--- config.mk ---
export PLATFORM = asap7
export DESIGN_NAME = fsm_ctrl
export DESIGN_NICKNAME = d
export VERILOG_FILES = /design/src/rtl/fsm_ctrl.sv
export SDC_FILE = /design/constraint.sdc
export NUM_CORES = 1
export LEC_CHECK = 0
export BUFFER_PORTS_ARGS = -buffer_cell BUFx4_ASAP7_75t_R
export CAP_MARGIN = 40
export CORE_UTILIZATION = 51
export CORNER = BC
export CTS_BUF_LIST = BUFx4_ASAP7_75t_R BUFx8_ASAP7_75t_R
export DETAILED_ROUTE_END_ITERATION = 8
export PLACE_DENSITY = 0.82
export SLEW_MARGIN = 20
export SYNTH_ARGS = -nofsm -noshare
export SYNTH_HDL_FRONTEND = slang
export SYNTH_SLANG_ARGS = --single-unit
--- constraint.sdc ---
# times in ps, capacitances in fF
create_clock -name i_clk -period 230 [get_ports i_clk]
set_clock_uncertainty 10 [all_clocks]
set_input_delay 11.5 -clock i_clk [delete_from_list [all_inputs] [get_ports i_clk]]
set_output_delay 11.5 -clock i_clk [all_outputs]
set_load 0.5 [all_outputs]
--- src/rtl/fsm_ctrl.sv ---
// Flow-control state machine for the four-FIFO TLP datapath.
// Aggregates FIFO status into idle, pause, continue and sticky error/full.
module fsm_ctrl (
  input  logic       i_clk,
  input  logic       i_reset,
  input  logic       i_init,
  input  logic       i_FIFOpause0,
  input  logic       i_FIFOpause1,
  input  logic       i_FIFOpause2,
  input  logic       i_FIFOpause3,
  input  logic       i_FIFOcontinue0,
  input  logic       i_FIFOcontinue1,
  input  logic       i_FIFOcontinue2,
  input  logic       i_FIFOcontinue3,
  input  logic       i_FIFOempty0,
  input  logic       i_FIFOempty1,
  input  logic       i_FIFOempty2,
  input  logic       i_FIFOempty3,
  input  logic       i_FIFOerror0,
  input  logic       i_FIFOerror1,
  input  logic       i_FIFOerror2,
  input  logic       i_FIFOerror3,
  input  logic       i_FIFOfull0,
  input  logic       i_FIFOfull1,
  input  logic       i_FIFOfull2,
  input  logic       i_FIFOfull3,
  output logic [3:0] o_error_full,
  output logic [3:0] o_pause,
  output logic [3:0] o_continue,
  output logic       o_idle
);

  typedef enum logic [2:0] {
    ST_RESET  = 3'd0,
    ST_INIT   = 3'd1,
    ST_IDLE   = 3'd2,
    ST_ACTIVE = 3'd3,
    ST_PAUSE  = 3'd4,
    ST_ERROR  = 3'd5
  } state_t;

  state_t     r_state;
  state_t     w_next;
  logic [3:0] w_pause_v;
  logic [3:0] w_cont_v;
  logic [3:0] w_empty_v;
  logic [3:0] w_errfull_v;
  logic       w_any_err;
  logic       w_any_pause;
  logic       w_all_empty;
  logic [3:0] w_ef_nxt;
  logic [3:0] w_pause_nxt;
  logic [3:0] w_cont_nxt;
  logic       w_idle_nxt;

  assign w_pause_v   = {i_FIFOpause3, i_FIFOpause2,
                        i_FIFOpause1, i_FIFOpause0};
  assign w_cont_v    = {i_FIFOcontinue3, i_FIFOcontinue2,
                        i_FIFOcontinue1, i_FIFOcontinue0};
  assign w_empty_v   = {i_FIFOempty3, i_FIFOempty2,
                        i_FIFOempty1, i_FIFOempty0};
  assign w_errfull_v = {i_FIFOerror3 | i_FIFOfull3,
                        i_FIFOerror2 | i_FIFOfull2,
                        i_FIFOerror1 | i_FIFOfull1,
                        i_FIFOerror0 | i_FIFOfull0};
  assign w_any_err   = |w_errfull_v;
  assign w_any_pause = |w_pause_v;
  assign w_all_empty = &w_empty_v;

  // Next-state selection; init overrides everything, bad codes recover via INIT
  always_comb begin
    w_next = ST_INIT;
    if (!i_init) begin
      case (r_state)
        ST_RESET: w_next = ST_INIT;
        ST_INIT:  w_next = ST_IDLE;
        ST_IDLE: begin
          if (w_any_err)         w_next = ST_ERROR;
          else if (!w_all_empty) w_next = ST_ACTIVE;
          else                   w_next = ST_IDLE;
        end
        ST_ACTIVE: begin
          if (w_any_err)        w_next = ST_ERROR;
          else if (w_any_pause) w_next = ST_PAUSE;
          else if (w_all_empty) w_next = ST_IDLE;
          else                  w_next = ST_ACTIVE;
        end
        ST_PAUSE: begin
          if (w_any_err)        w_next = ST_ERROR;
          else if (w_any_pause) w_next = ST_PAUSE;
          else                  w_next = ST_ACTIVE;
        end
        ST_ERROR: w_next = ST_ERROR;
        default:  w_next = ST_INIT;
      endcase
    end
  end

  // Output values to be registered, derived from the upcoming state
  always_comb begin
    w_idle_nxt  = 1'b0;
    w_pause_nxt = 4'd0;
    w_cont_nxt  = 4'd0;
    w_ef_nxt    = 4'd0;
    case (w_next)
      ST_IDLE: begin
        w_idle_nxt = 1'b1;
        w_ef_nxt   = o_error_full | w_errfull_v;
      end
      ST_ACTIVE, ST_PAUSE: begin
        w_pause_nxt = w_pause_v;
        w_cont_nxt  = w_cont_v;
        w_ef_nxt    = o_error_full | w_errfull_v;
      end
      ST_ERROR: w_ef_nxt = o_error_full | w_errfull_v;
      default: ;
    endcase
  end

  // State and output registers, cleared asynchronously by reset
  always_ff @(posedge i_clk or posedge i_reset) begin
    if (i_reset) begin
      r_state      <= ST_RESET;
      o_error_full <= 4'd0;
      o_pause      <= 4'd0;
      o_continue   <= 4'd0;
      o_idle       <= 1'b0;
    end else begin
      r_state      <= w_next;
      o_error_full <= w_ef_nxt;
      o_pause      <= w_pause_nxt;
      o_continue   <= w_cont_nxt;
      o_idle       <= w_idle_nxt;
    end
  end

endmodule

==> key figures, run 1 <==
Power
  – Switch Pwr: 0.165 mW
  – Internal power component: 0.316 mW
  – Leak Pwr: 9.42 nW
  – PD cells: 25400 mW/mm^2
  – Switching Fraction: 34.3%
  – Clk pwr share: 12.7%
  – Flop pwr share: 35.5%
  – Combinational share of power: 51.8%
  – VDD IR max: 12.0 mV

STA
  – Max-slew violation count: 0
  – Slew Limit Headroom: 70.0%
  – Setup TNS: 0 ps
  – Worst-margin pin slew: 96.1 ps
  – FMAX: 5080 MHz
  – Tmin final: 197 ps
  – Number of setup violations in the final report: 0
  – RSZ-0062 raised after global routing: false
  – Final period util: 85.6%
  – Final Hold Viols: 0

Critical path
  – CP startpoint kind: flip-flop
  – Crit path required time: 252 ps
  – Crit-path max FO: 9
  – WS Path Type: flip-flop to flip-flop
  – Critical Path AT: 219 ps
  – Worst setup EP type: flip-flop

Route
  – TritonRoute pass-1 iters: 3
  – Post-route ant nets: 0
  – First DRT Iteration DRCs: 19
  – Vias post-DR: 1016
  – Via density: 5.32
  – Wire per inst: 1.28 um
  – DRC viols: 0
  – Routed WL: 245 um

Die
  – Cell Rows: 17
  – Core Region: 22.3 um^2
  – # IOs: 36
  – Die H: 6.92 um
  – Die Wd: 6.92 um
  – Initial core utilization: 55.4%
  – Die area: 47.9 um^2

Cells and area
  – Area of the multi-input gates: 5.15 um^2
  – P&R area growth vs syn: 53.0%
  – Fill count: 107
  – ANT cells: 0
  – Non-Filler Instances: 191
  – Fin util: 84.7%
  – Final Cell Area: 18.9 um^2
  – Layout cell share with drive strength beyond 1: 51.0%
  – Sequential cell area: 6.07 um^2
  – Final Net Count: 182

Synth
  – Warnings, synthesis: 1
  – Synthesized area per cell: 0.139 um^2
  – Syn Inst Count: 89
  – Register area share after synthesis: 49.1%
  – Yosys cell types: 21
  – #FFs+latches synth: 16
  – Synth Cell Area: 12.3 um^2

Clocking
  – Clock Tree Root: BUFx4
  – # resized after CTS: 0
  – TritonCTS clock tree: built
  – Htree depth: 1
  – Clk slew on worst S/H paths: 13 ps
  – Setup bufs post-CTS: 0
  – Number of CTS-inserted buffers: 3
  – Cts-stage hold buffer count: 17
  – Clock sinks: 16
  – CTS Buffer Depth: 2
  – Clock Latency Late Sink: 36 ps

Placed design
  – Placed instance count: 171
  – Post-DP HPWL: 184 um
  – Input/output buffers: 35
  – Post-DP Area: 17.4 um^2
  – RD Place Congestion: 0.470

Min path
  – Hold Crit Class: input pin to asynchronous set/reset pin

Run
  – Max Cap Violations: 0

GRT
  – All-Layer GR Usage: 6.77%
  – First-pass GRT wire length: 428 um
  – Pin count of the biggest net entering global routing: 17
  – Vias in the first global route: 1038
  – Grt total ovfl: 0

Outcome
  – Status: complete, no violations
==> worst max-delay path, cell delays in order (launching register included) <==
cell	delay [ps]
DFFASRHQNx1	60
INVx1	21
OR3x1	24
OA21x2	15
OR3x2	30
OA211x2	31
==> registers in the layout (all words and copies together), names as in the netlist <==
name / count
o_continue: 4
o_error_full: 4
o_pause: 4
r_state: 3
o_idle: 1
==> kinds of logic after synthesis <==
logic type                 after synthesis  synth area share [%]
buffers and inverters                   22                  8.85
adders and majority gates                1                  1.06
AOI/OAI and AO/OA                       21                  18.9
DFF                                     16                  49.1
xor gates and xnor gates                 1                  1.30
other                                    1                 0.354
and+or+nand+nor                         27                  20.4
==> routing by layer <==
layer  vias up  routed length, um  track usage (%)
M1         411                  -                -
M2         521                 84             13.7
M3          62                120             14.0
M4          22                 20             1.46
M5           0                 20             3.94
M6           0                  0                0
M7           -                  0                0
==> worst paths after layout <==
check                                     startpoint                        end  slack, ps  cells after the start
max                             r_state[2]$_DFF_PP0_       o_pause[2]$_DFF_PP0_         33                      5
min                                          i_reset  o_error_full[0]$_DFF_PP0_          3                      3
max reg2reg                     r_state[2]$_DFF_PP0_       o_pause[2]$_DFF_PP0_         33                      5
min reg2reg                o_error_full[0]$_DFF_PP0_  o_error_full[0]$_DFF_PP0_         42                      2
max in group asynchronous                    i_reset  o_error_full[2]$_DFF_PP0_        191                      3
min in group i_clk                      i_FIFOpause2       o_pause[2]$_DFF_PP0_          4                      3
==> cell type report <==
| cell class | instances | share of cell area, % |
|---|---|---|
| clock buffers | 3 | 1.62 |
| inverters | 20 | 4.63 |
| multi-input cells | 50 | 27.2 |
| flip-flops and latches | 16 | 32.1 |
| well taps | 34 | 5.25 |
| tie cells | 16 | 3.70 |
| repair buffers | 52 | 25.5 |
==> synthesized netlist by cell type <==
cell	number	share of area (%)
INVx1	20	7.1
DFFASRHQNx1	16	49
AND2x2	10	7.1
OA211x2	10	9.4
NOR2x1	6	4.3
AOI21x1	5	4.7
OR3x1	4	2.8
AO21x1	3	2.1
OA21x2	2	1.7
OR4x1	2	1.7
AND4x1	1	0.83
BUFx2	1	0.59
BUFx6f	1	1.2
MAJx2	1	1.1
NAND2x1	1	0.71
NAND3x1	1	1.3
OAI21x1	1	0.94
OR3x2	1	0.83
OR5x1	1	0.94
TIEHIx1	1	0.35
XOR2x2	1	1.3
==> stage by stage <==
stage	setup WS (ps)	total power [mW]	hold slack (ps)
floorplan	38.1	0.338	3.79
global placement	26.4	0.403	22.2
detailed placement	22.6	0.407	22.7
CTS	34.4	0.481	3.77
global route	28.2	0.498	3.89
finish	33.0	0.481	2.90
==> layout by cell type (no fill, tap or decap), drive strengths merged <==
cell type and n:
AND2 10, AND4 1, AO21 3, AOI21 5, BUF 55, DFFASRHQN 16, INV 20, MAJ 1
NAND2 1, NAND3 1, NOR2 6, OA21 2, OA211 10, OAI21 1, OR3 5, OR4 2
OR5 1, TIEHI 16, XOR2 1
==> power by group through the flow <==
stage               logic, mW  registers, mW  clock network (mW)
global placement        0.231          0.172                   0
global route            0.260          0.174              0.0645
detailed placement      0.234          0.173                   0
floorplan               0.174          0.164                   0
finish                  0.249          0.171              0.0609
CTS                     0.248          0.171              0.0619
Power figures use the tool's default switching activity.
==> inputs of run 2 (changes only) <==
Settings changed: SETUP_SLACK_MARGIN set to 40.0.
==> run 2 against run 1 <==
Effect of this change:
- final area grew 3.2%
- non-clock buffer count grew 3
- power grew 8.5%
- routed wire length grew 18%
- critical endpoint is now o_continue[1]$_DFF_PP0_
- largest cell class unchanged
==> key figures, run 2 (synthesized netlist as in run 1, its figures left out) <==
STA
  – Slew Limit Headroom: 69.9% (-0.093 points)
  – Max-slew violation count: 0 (unchanged)
  – Setup TNS: 0 ps (unchanged)
  – Final Hold Viols: 0 (unchanged)
  – RSZ-0062 raised after global routing: true
  – Final period util: 83.4% (-2.2 points)
  – FMAX: 5210 MHz (+2.6%)
  – Worst-margin pin slew: 96.4 ps (+0.299 ps)
  – Tmin final: 192 ps (-5.04 ps)
  – Number of setup violations in the final report: 0 (unchanged)
  – Hold Slack: 1.83 ps (-1.08 ps)

GRT
  – Vias in the first global route: 1038 (unchanged)
  – First-pass GRT wire length: 448 um (+4.7%)
  – Pin count of the biggest net entering global routing: 17 (unchanged)
  – Grt total ovfl: 0 (unchanged)
  – All-Layer GR Usage: 7.33% (+0.55 points)

Placed design
  – Post-DP HPWL: 186 um (+0.81%)
  – RD Place Congestion: 0.490 (+4.2%)
  – Placed instance count: 171 (unchanged)
  – Post-DP Area: 17.4 um^2 (unchanged)
  – Input/output buffers: 35 (unchanged)

Critical path
  – Crit-path max FO: 5 (-4)
  – Reg2Reg Depth: 6 (+1)
  – Reg2reg start: r_state[2]$_DFF_PP0_
  – CP startpoint kind: flip-flop
  – Reg2reg setup slack: 38 ps (+5 ps)
  – Cell chain of the critical path: BUFx3 > NOR2x2 > NAND3x1 > OA21x2 > OR3x2 > OA211x2
  – Crit path required time: 252 ps (about the same)
  – R2R Path End: o_continue[1]$_DFF_PP0_
  – WS Path Type: flip-flop to flip-flop
  – Worst path slowest cell: DFFASRHQNx1
  – Critical Path AT: 214 ps (-5 ps)
  – Largest stage delay, worst path: 55 ps (-5 ps)
  – Worst setup EP type: flip-flop

Outcome
  – Status: complete, no violations

Route
  – TritonRoute pass-1 iters: 2 (-1)
  – Wire per inst: 1.48 um (+15%)
  – Via density: 5.61 (+5.4%)
  – M4 routed WL: 22 um (+10%)
  – Post-route M2 wirelength: 92 um (+9.5%)
  – Post-route ant nets: 0 (unchanged)
  – Vias post-DR: 1099 (+8.2%)
  – First DRT Iteration DRCs: 3 (-16)
  – DRC viols: 0 (unchanged)
  – Routed length on M3: 151 um (+26%)
  – Routed WL: 290 um (+18%)

Die
  – Core Region: 22.3 um^2 (unchanged)
  – Cell Rows: 17 (unchanged)
  – # IOs: 36 (unchanged)
  – Die area: 47.9 um^2 (unchanged)
  – Initial core utilization: 55.4% (unchanged)
  – Die Wd: 6.92 um (unchanged)
  – Die H: 6.92 um (unchanged)

Cells and area
  – P&R area growth vs syn: 57.9%
  – Fin util: 87.4% (+2.7 points)
  – Layout cell share with drive strength beyond 1: 53.1% (+2.1 points)
  – Commonest non-fill, non-tap cell in the layout: BUFx4
  – Final Cell Area: 19.5 um^2 (+3.2%)
  – Commonest cells after routing, fill and taps aside: 38 x BUFx4, 20 x INVx1, 17 x BUFx2
  – Non-Filler Instances: 196 (+2.6%)
  – Fill count: 92 (-14%)
  – Sequential cell area: 6.07 um^2 (unchanged)
  – Largest registers: o_continue: 4 flops, o_error_full: 4 flops, o_pause: 4 flops
  – Final Net Count: 187 (+2.7%)
  – Area of the multi-input gates: 5.48 um^2 (+6.5%)
  – ANT cells: 0 (unchanged)

Power
  – PD cells: 26800 mW/mm^2 (+5.2%)
  – Combinational share of power: 55.7% (+3.9 points)
  – Switch Pwr: 0.188 mW (+14%)
  – Clk pwr share: 11.8% (-0.9 points)
  – Internal power component: 0.334 mW (+5.8%)
  – Switching Fraction: 36.0% (+1.7 points)
  – VDD IR max: 11.5 mV (-4.2%)
  – Flop pwr share: 32.5% (-3.0 points)
  – Leak Pwr: 10.0 nW (+6.1%)

Clocking
  – TritonCTS clock tree: built
  – Htree depth: 1 (unchanged)
  – Clock Tree Root: BUFx4
  – Clock Latency Late Sink: 37 ps (about the same)
  – CTS Buffer Depth: 2 (unchanged)
  – Clk slew on worst S/H paths: 14 ps (about the same)
  – Number of CTS-inserted buffers: 3 (unchanged)
  – Clock sinks: 16 (unchanged)

Run
  – Max Cap Violations: 0 (unchanged)

Min path
  – Hold Crit Class: input pin to asynchronous set/reset pin
-- run 2: final cells by class --
cell class	instances	share of cell area (%)
clock buffers	3	1.57
inverters	20	4.49
multi-input cells	52	28.1
flip-flops and latches	16	31.1
well taps	34	5.09
tie cells	16	3.59
repair buffers	55	26.0
-- run 2: repair_timing --
action | in CTS | in global routing
endpoints found under the hold margin | 20 | 0
setup buffers | 1 | 2
hold buffers | 17 | 0
cloned | 1 | 1
resized for setup | 1 | 2
pin swaps | 1 | 9
endpoints found under the setup margin | 8 | 8
-- run 2: layer usage --
layer	GRT usage, %	part of all wire [%]
M7	0	0
M6	0	0
M5	4.90	7.9
M4	1.72	7.6
M3	15.3	52
M2	13.9	32
-- run 2: power by group through the flow --
| stage | Clock, mW | Combinational (mW) | Sequential [mW] |
|---|---|---|---|
| floorplan | 0 | 0.174 | 0.164 |
| global placement | 0 | 0.231 | 0.172 |
| detailed placement | 0 | 0.234 | 0.173 |
| CTS | 0.0618 | 0.265 | 0.169 |
| global route | 0.0634 | 0.301 | 0.172 |
| finish | 0.0616 | 0.291 | 0.169 |
-- run 2: worst max path at each step --
stage                               from                      end  slack [ps]  cells past startpoint
CTS                 r_state[2]$_DFF_PP0_     o_pause[2]$_DFF_PP0_          40                      6
finish              r_state[2]$_DFF_PP0_  o_continue[1]$_DFF_PP0_          38                      6
detailed placement           i_FIFOfull3     o_pause[2]$_DFF_PP0_          32                      6
global placement             i_FIFOfull3     o_pause[2]$_DFF_PP0_          33                      6
global route        r_state[2]$_DFF_PP0_  o_continue[2]$_DFF_PP0_          36                      6
floorplan           r_state[2]$_DFF_PP0_     o_pause[2]$_DFF_PP0_          41                      6
-- run 2: stage by stage --
stage | power [mW] | setup WS, ps
5_1_grt | 0.536 | 36.3
6_report | 0.522 | 38.1
3_3_place_gp | 0.403 | 32.6
3_5_place_dp | 0.407 | 31.5
4_1_cts | 0.496 | 39.8
2_1_floorplan | 0.338 | 40.6
-- run 2: worst max-delay path: cells and delay by family (launching register included) --
family | cells | cell delay, ps
flip-flops | 1 | 55
AND/OR/NAND/NOR | 3 | 44
AO/OA/AOI/OAI | 2 | 52
buffers and inverters | 1 | 24
==> inputs of run 3 (changes only) <==
Settings changed: CORE_UTILIZATION 51 to 46, PLACE_DENSITY 0.82 to 0.78.
Clock period 230 ps to 170 ps, I/O delays scaled along.
==> run 3 against run 2 <==
Effect of this change:
- the flow now finishes with violations (setup timing)
- non-clock buffer count increased by 11
- critical endpoint is now o_pause[3]$_DFF_PP0_
- combinational power increased by 59%
- first-iteration DRC count rose by 130%
==> key figures, run 3 (synthesized netlist as in run 1, its figures left out) <==
Outcome
  – Status: finished with violations
  – Failing checks: setup timing

GRT
  – First-pass GRT wire length: 474 um (+5.8%)
  – Pin count of the biggest net entering global routing: 17 (unchanged)
  – Vias in the first global route: 1129 (+8.8%)
  – Grt total ovfl: 0 (unchanged)
  – All-Layer GR Usage: 7.20% (-0.13 points)

Clocking
  – Clk slew on worst S/H paths: 14 ps (about the same)
  – CTS Buffer Depth: 2 (unchanged)
  – TritonCTS clock tree: built
  – Htree depth: 1 (unchanged)
  – Clock Tree Root: BUFx4
  – Clock sinks: 16 (unchanged)
  – Clock Latency Late Sink: 37 ps (about the same)
  – Number of CTS-inserted buffers: 3 (unchanged)

Cells and area
  – Largest registers: o_continue: 4 flops, o_error_full: 4 flops, o_pause: 4 flops
  – Layout cell share with drive strength beyond 1: 57.5% (+4.4 points)
  – Final Cell Area: 20.9 um^2 (+7.1%)
  – P&R area growth vs syn: 69.1%
  – Commonest non-fill, non-tap cell in the layout: BUFx4
  – ANT cells: 0 (unchanged)
  – Fill count: 118 (+28%)
  – Fin util: 83.7% (-3.6 points)
  – Final Net Count: 199 (+6.4%)
  – Commonest cells after routing, fill and taps aside: 37 x BUFx4, 18 x INVx1, 17 x BUFx3

Die
  – Die Wd: 7.18 um (+3.8%)
  – # IOs: 36 (unchanged)
  – Die area: 51.6 um^2 (+7.7%)
  – Cell Rows: 18 (+1)
  – Initial core utilization: 49.5% (-5.8 points)
  – Die H: 7.18 um (+3.8%)
  – Core Region: 24.9 um^2 (+12%)

Min path
  – Hold Crit Class: input pin to flip-flop

Placed design
  – Post-DP HPWL: 204 um (+9.8%)
  – Placement Setup Slack: -20.5 ps (-52.0 ps)
  – Input/output buffers: 35 (unchanged)
  – RD Place Congestion: 0.502 (+2.5%)
  – Post-DP Area: 18.5 um^2 (+6.8%)

STA
  – Slew Limit Headroom: 69.5% (-0.37 points)
  – Final period util: 108% (+25 points)
  – Final worst slack: -14.0 ps (-52.1 ps)
  – RSZ-0062 raised after global routing: true
  – Max-slew violation count: 0 (unchanged)
  – FMAX: 5440 MHz (+4.3%)
  – Worst-margin pin slew: 97.6 ps (+1.18 ps)
  – Setup TNS: -121 ps (-121 ps)
  – Number of setup violations in the final report: 11 (+11)
  – Final Hold Viols: 0 (unchanged)
  – Tmin final: 184 ps (-7.93 ps)

Route
  – Vias post-DR: 1126 (+2.5%)
  – Post-route ant nets: 0 (unchanged)
  – Routed WL: 290 um (unchanged)
  – Wire per inst: 1.38 um (-6.7%)
  – Via density: 5.36 (-4.4%)
  – First DRT Iteration DRCs: 7 (+4)
  – DRC viols: 0 (unchanged)
  – TritonRoute pass-1 iters: 2 (unchanged)

Critical path
  – Crit-path max FO: 4 (-1)
  – Worst setup EP type: flip-flop
  – Largest stage delay, worst path: 54 ps (about the same)
  – WS Path Type: flip-flop to flip-flop
  – Cell chain of the critical path: AND2x4 > OR3x1 > OA21x2 > OR3x1 > OA211x2
  – WP buf/inv: 0 (-1)
  – Worst path slowest cell: DFFASRHQNx1
  – Critical Path AT: 206 ps (-8 ps)
  – Crit path required time: 192 ps (-60 ps)
  – Delay-heaviest family, CP: simple AND/OR/NAND/NOR gates
  – CP startpoint kind: flip-flop
  – Cell mode on critical path: OR3x1

Power
  – VDD IR max: 17.6 mV (+53%)
  – PD cells: 36800 mW/mm^2 (+38%)
  – Leak Pwr: 11.5 nW (+15%)
  – Total chip power: 0.769 mW (+47%)

Run
  – Max Cap Violations: 0 (unchanged)
[run 3: per-layer routing]
| metal | routed length [um] | global-route usage, % |
|---|---|---|
| M7 | 0 | 0 |
| M6 | 0 | 0 |
| M5 | 23 | 4.02 |
| M4 | 27 | 1.80 |
| M3 | 150 | 16.2 |
| M2 | 89 | 13.1 |
[run 3: final timing paths]
path / startpoint / to / slack [ps] / depth (start not counted)
min in group asynchronous: i_reset / o_error_full[0]$_DFF_PP0_ / 12 / 4
min: i_FIFOcontinue1 / o_continue[1]$_DFF_PP0_ / 2 / 3
max reg2reg: r_state[1]$_DFF_PP0_ / o_pause[3]$_DFF_PP0_ / -14 / 5
max: r_state[1]$_DFF_PP0_ / o_pause[3]$_DFF_PP0_ / -14 / 5
min reg2reg: o_error_full[3]$_DFF_PP0_ / o_error_full[3]$_DFF_PP0_ / 30 / 1
max in group asynchronous: i_reset / r_state[2]$_DFF_PP0_ / 121 / 4
[run 3: worst register-to-register path, stage delays in order, from the launching register on]
cell,delay (ps)
DFFASRHQNx1,54
AND2x4,22
OR3x1,21
OA21x2,17
OR3x1,27
OA211x2,29
[run 3: through the flow]
step / hold WS [ps] / cells
CTS: 1.92 / 206
floorplan: 0.790 / 104
finish: 1.77 / 210
detailed placement: 19.5 / 185
global route: 1.61 / 210
global placement: 19.4 / 185
[run 3: repair_timing]
item | CTS | global route
gates cloned | 3 | 0
pin swaps | 14 | 2
gates resized for setup | 5 | 3
setup buffers | 2 | 4
hold buffers | 13 | 0
endpoints found under the setup margin | 16 | 20
endpoints found under the hold margin | 20 | 0
[run 3: cell type report]
cell class	count	area (um^2)	area share [%]
repair buffers	66	6.17	29.5
flip-flops and latches	16	6.07	29.1
multi-input cells	53	5.69	27.2
well taps	36	1.05	5.03
inverters	20	0.904	4.33
tie cells	16	0.700	3.35
clock buffers	3	0.306	1.47
[run 3: report_power, final]
| group | internal, mW | total [mW] | switching, mW |
|---|---|---|---|
| combinational | 0.265 | 0.463 | 0.199 |
| sequential | 0.192 | 0.222 | 0.0304 |
| clock | 0.0424 | 0.0833 | 0.0409 |
| total | 0.499 | 0.769 | 0.270 |
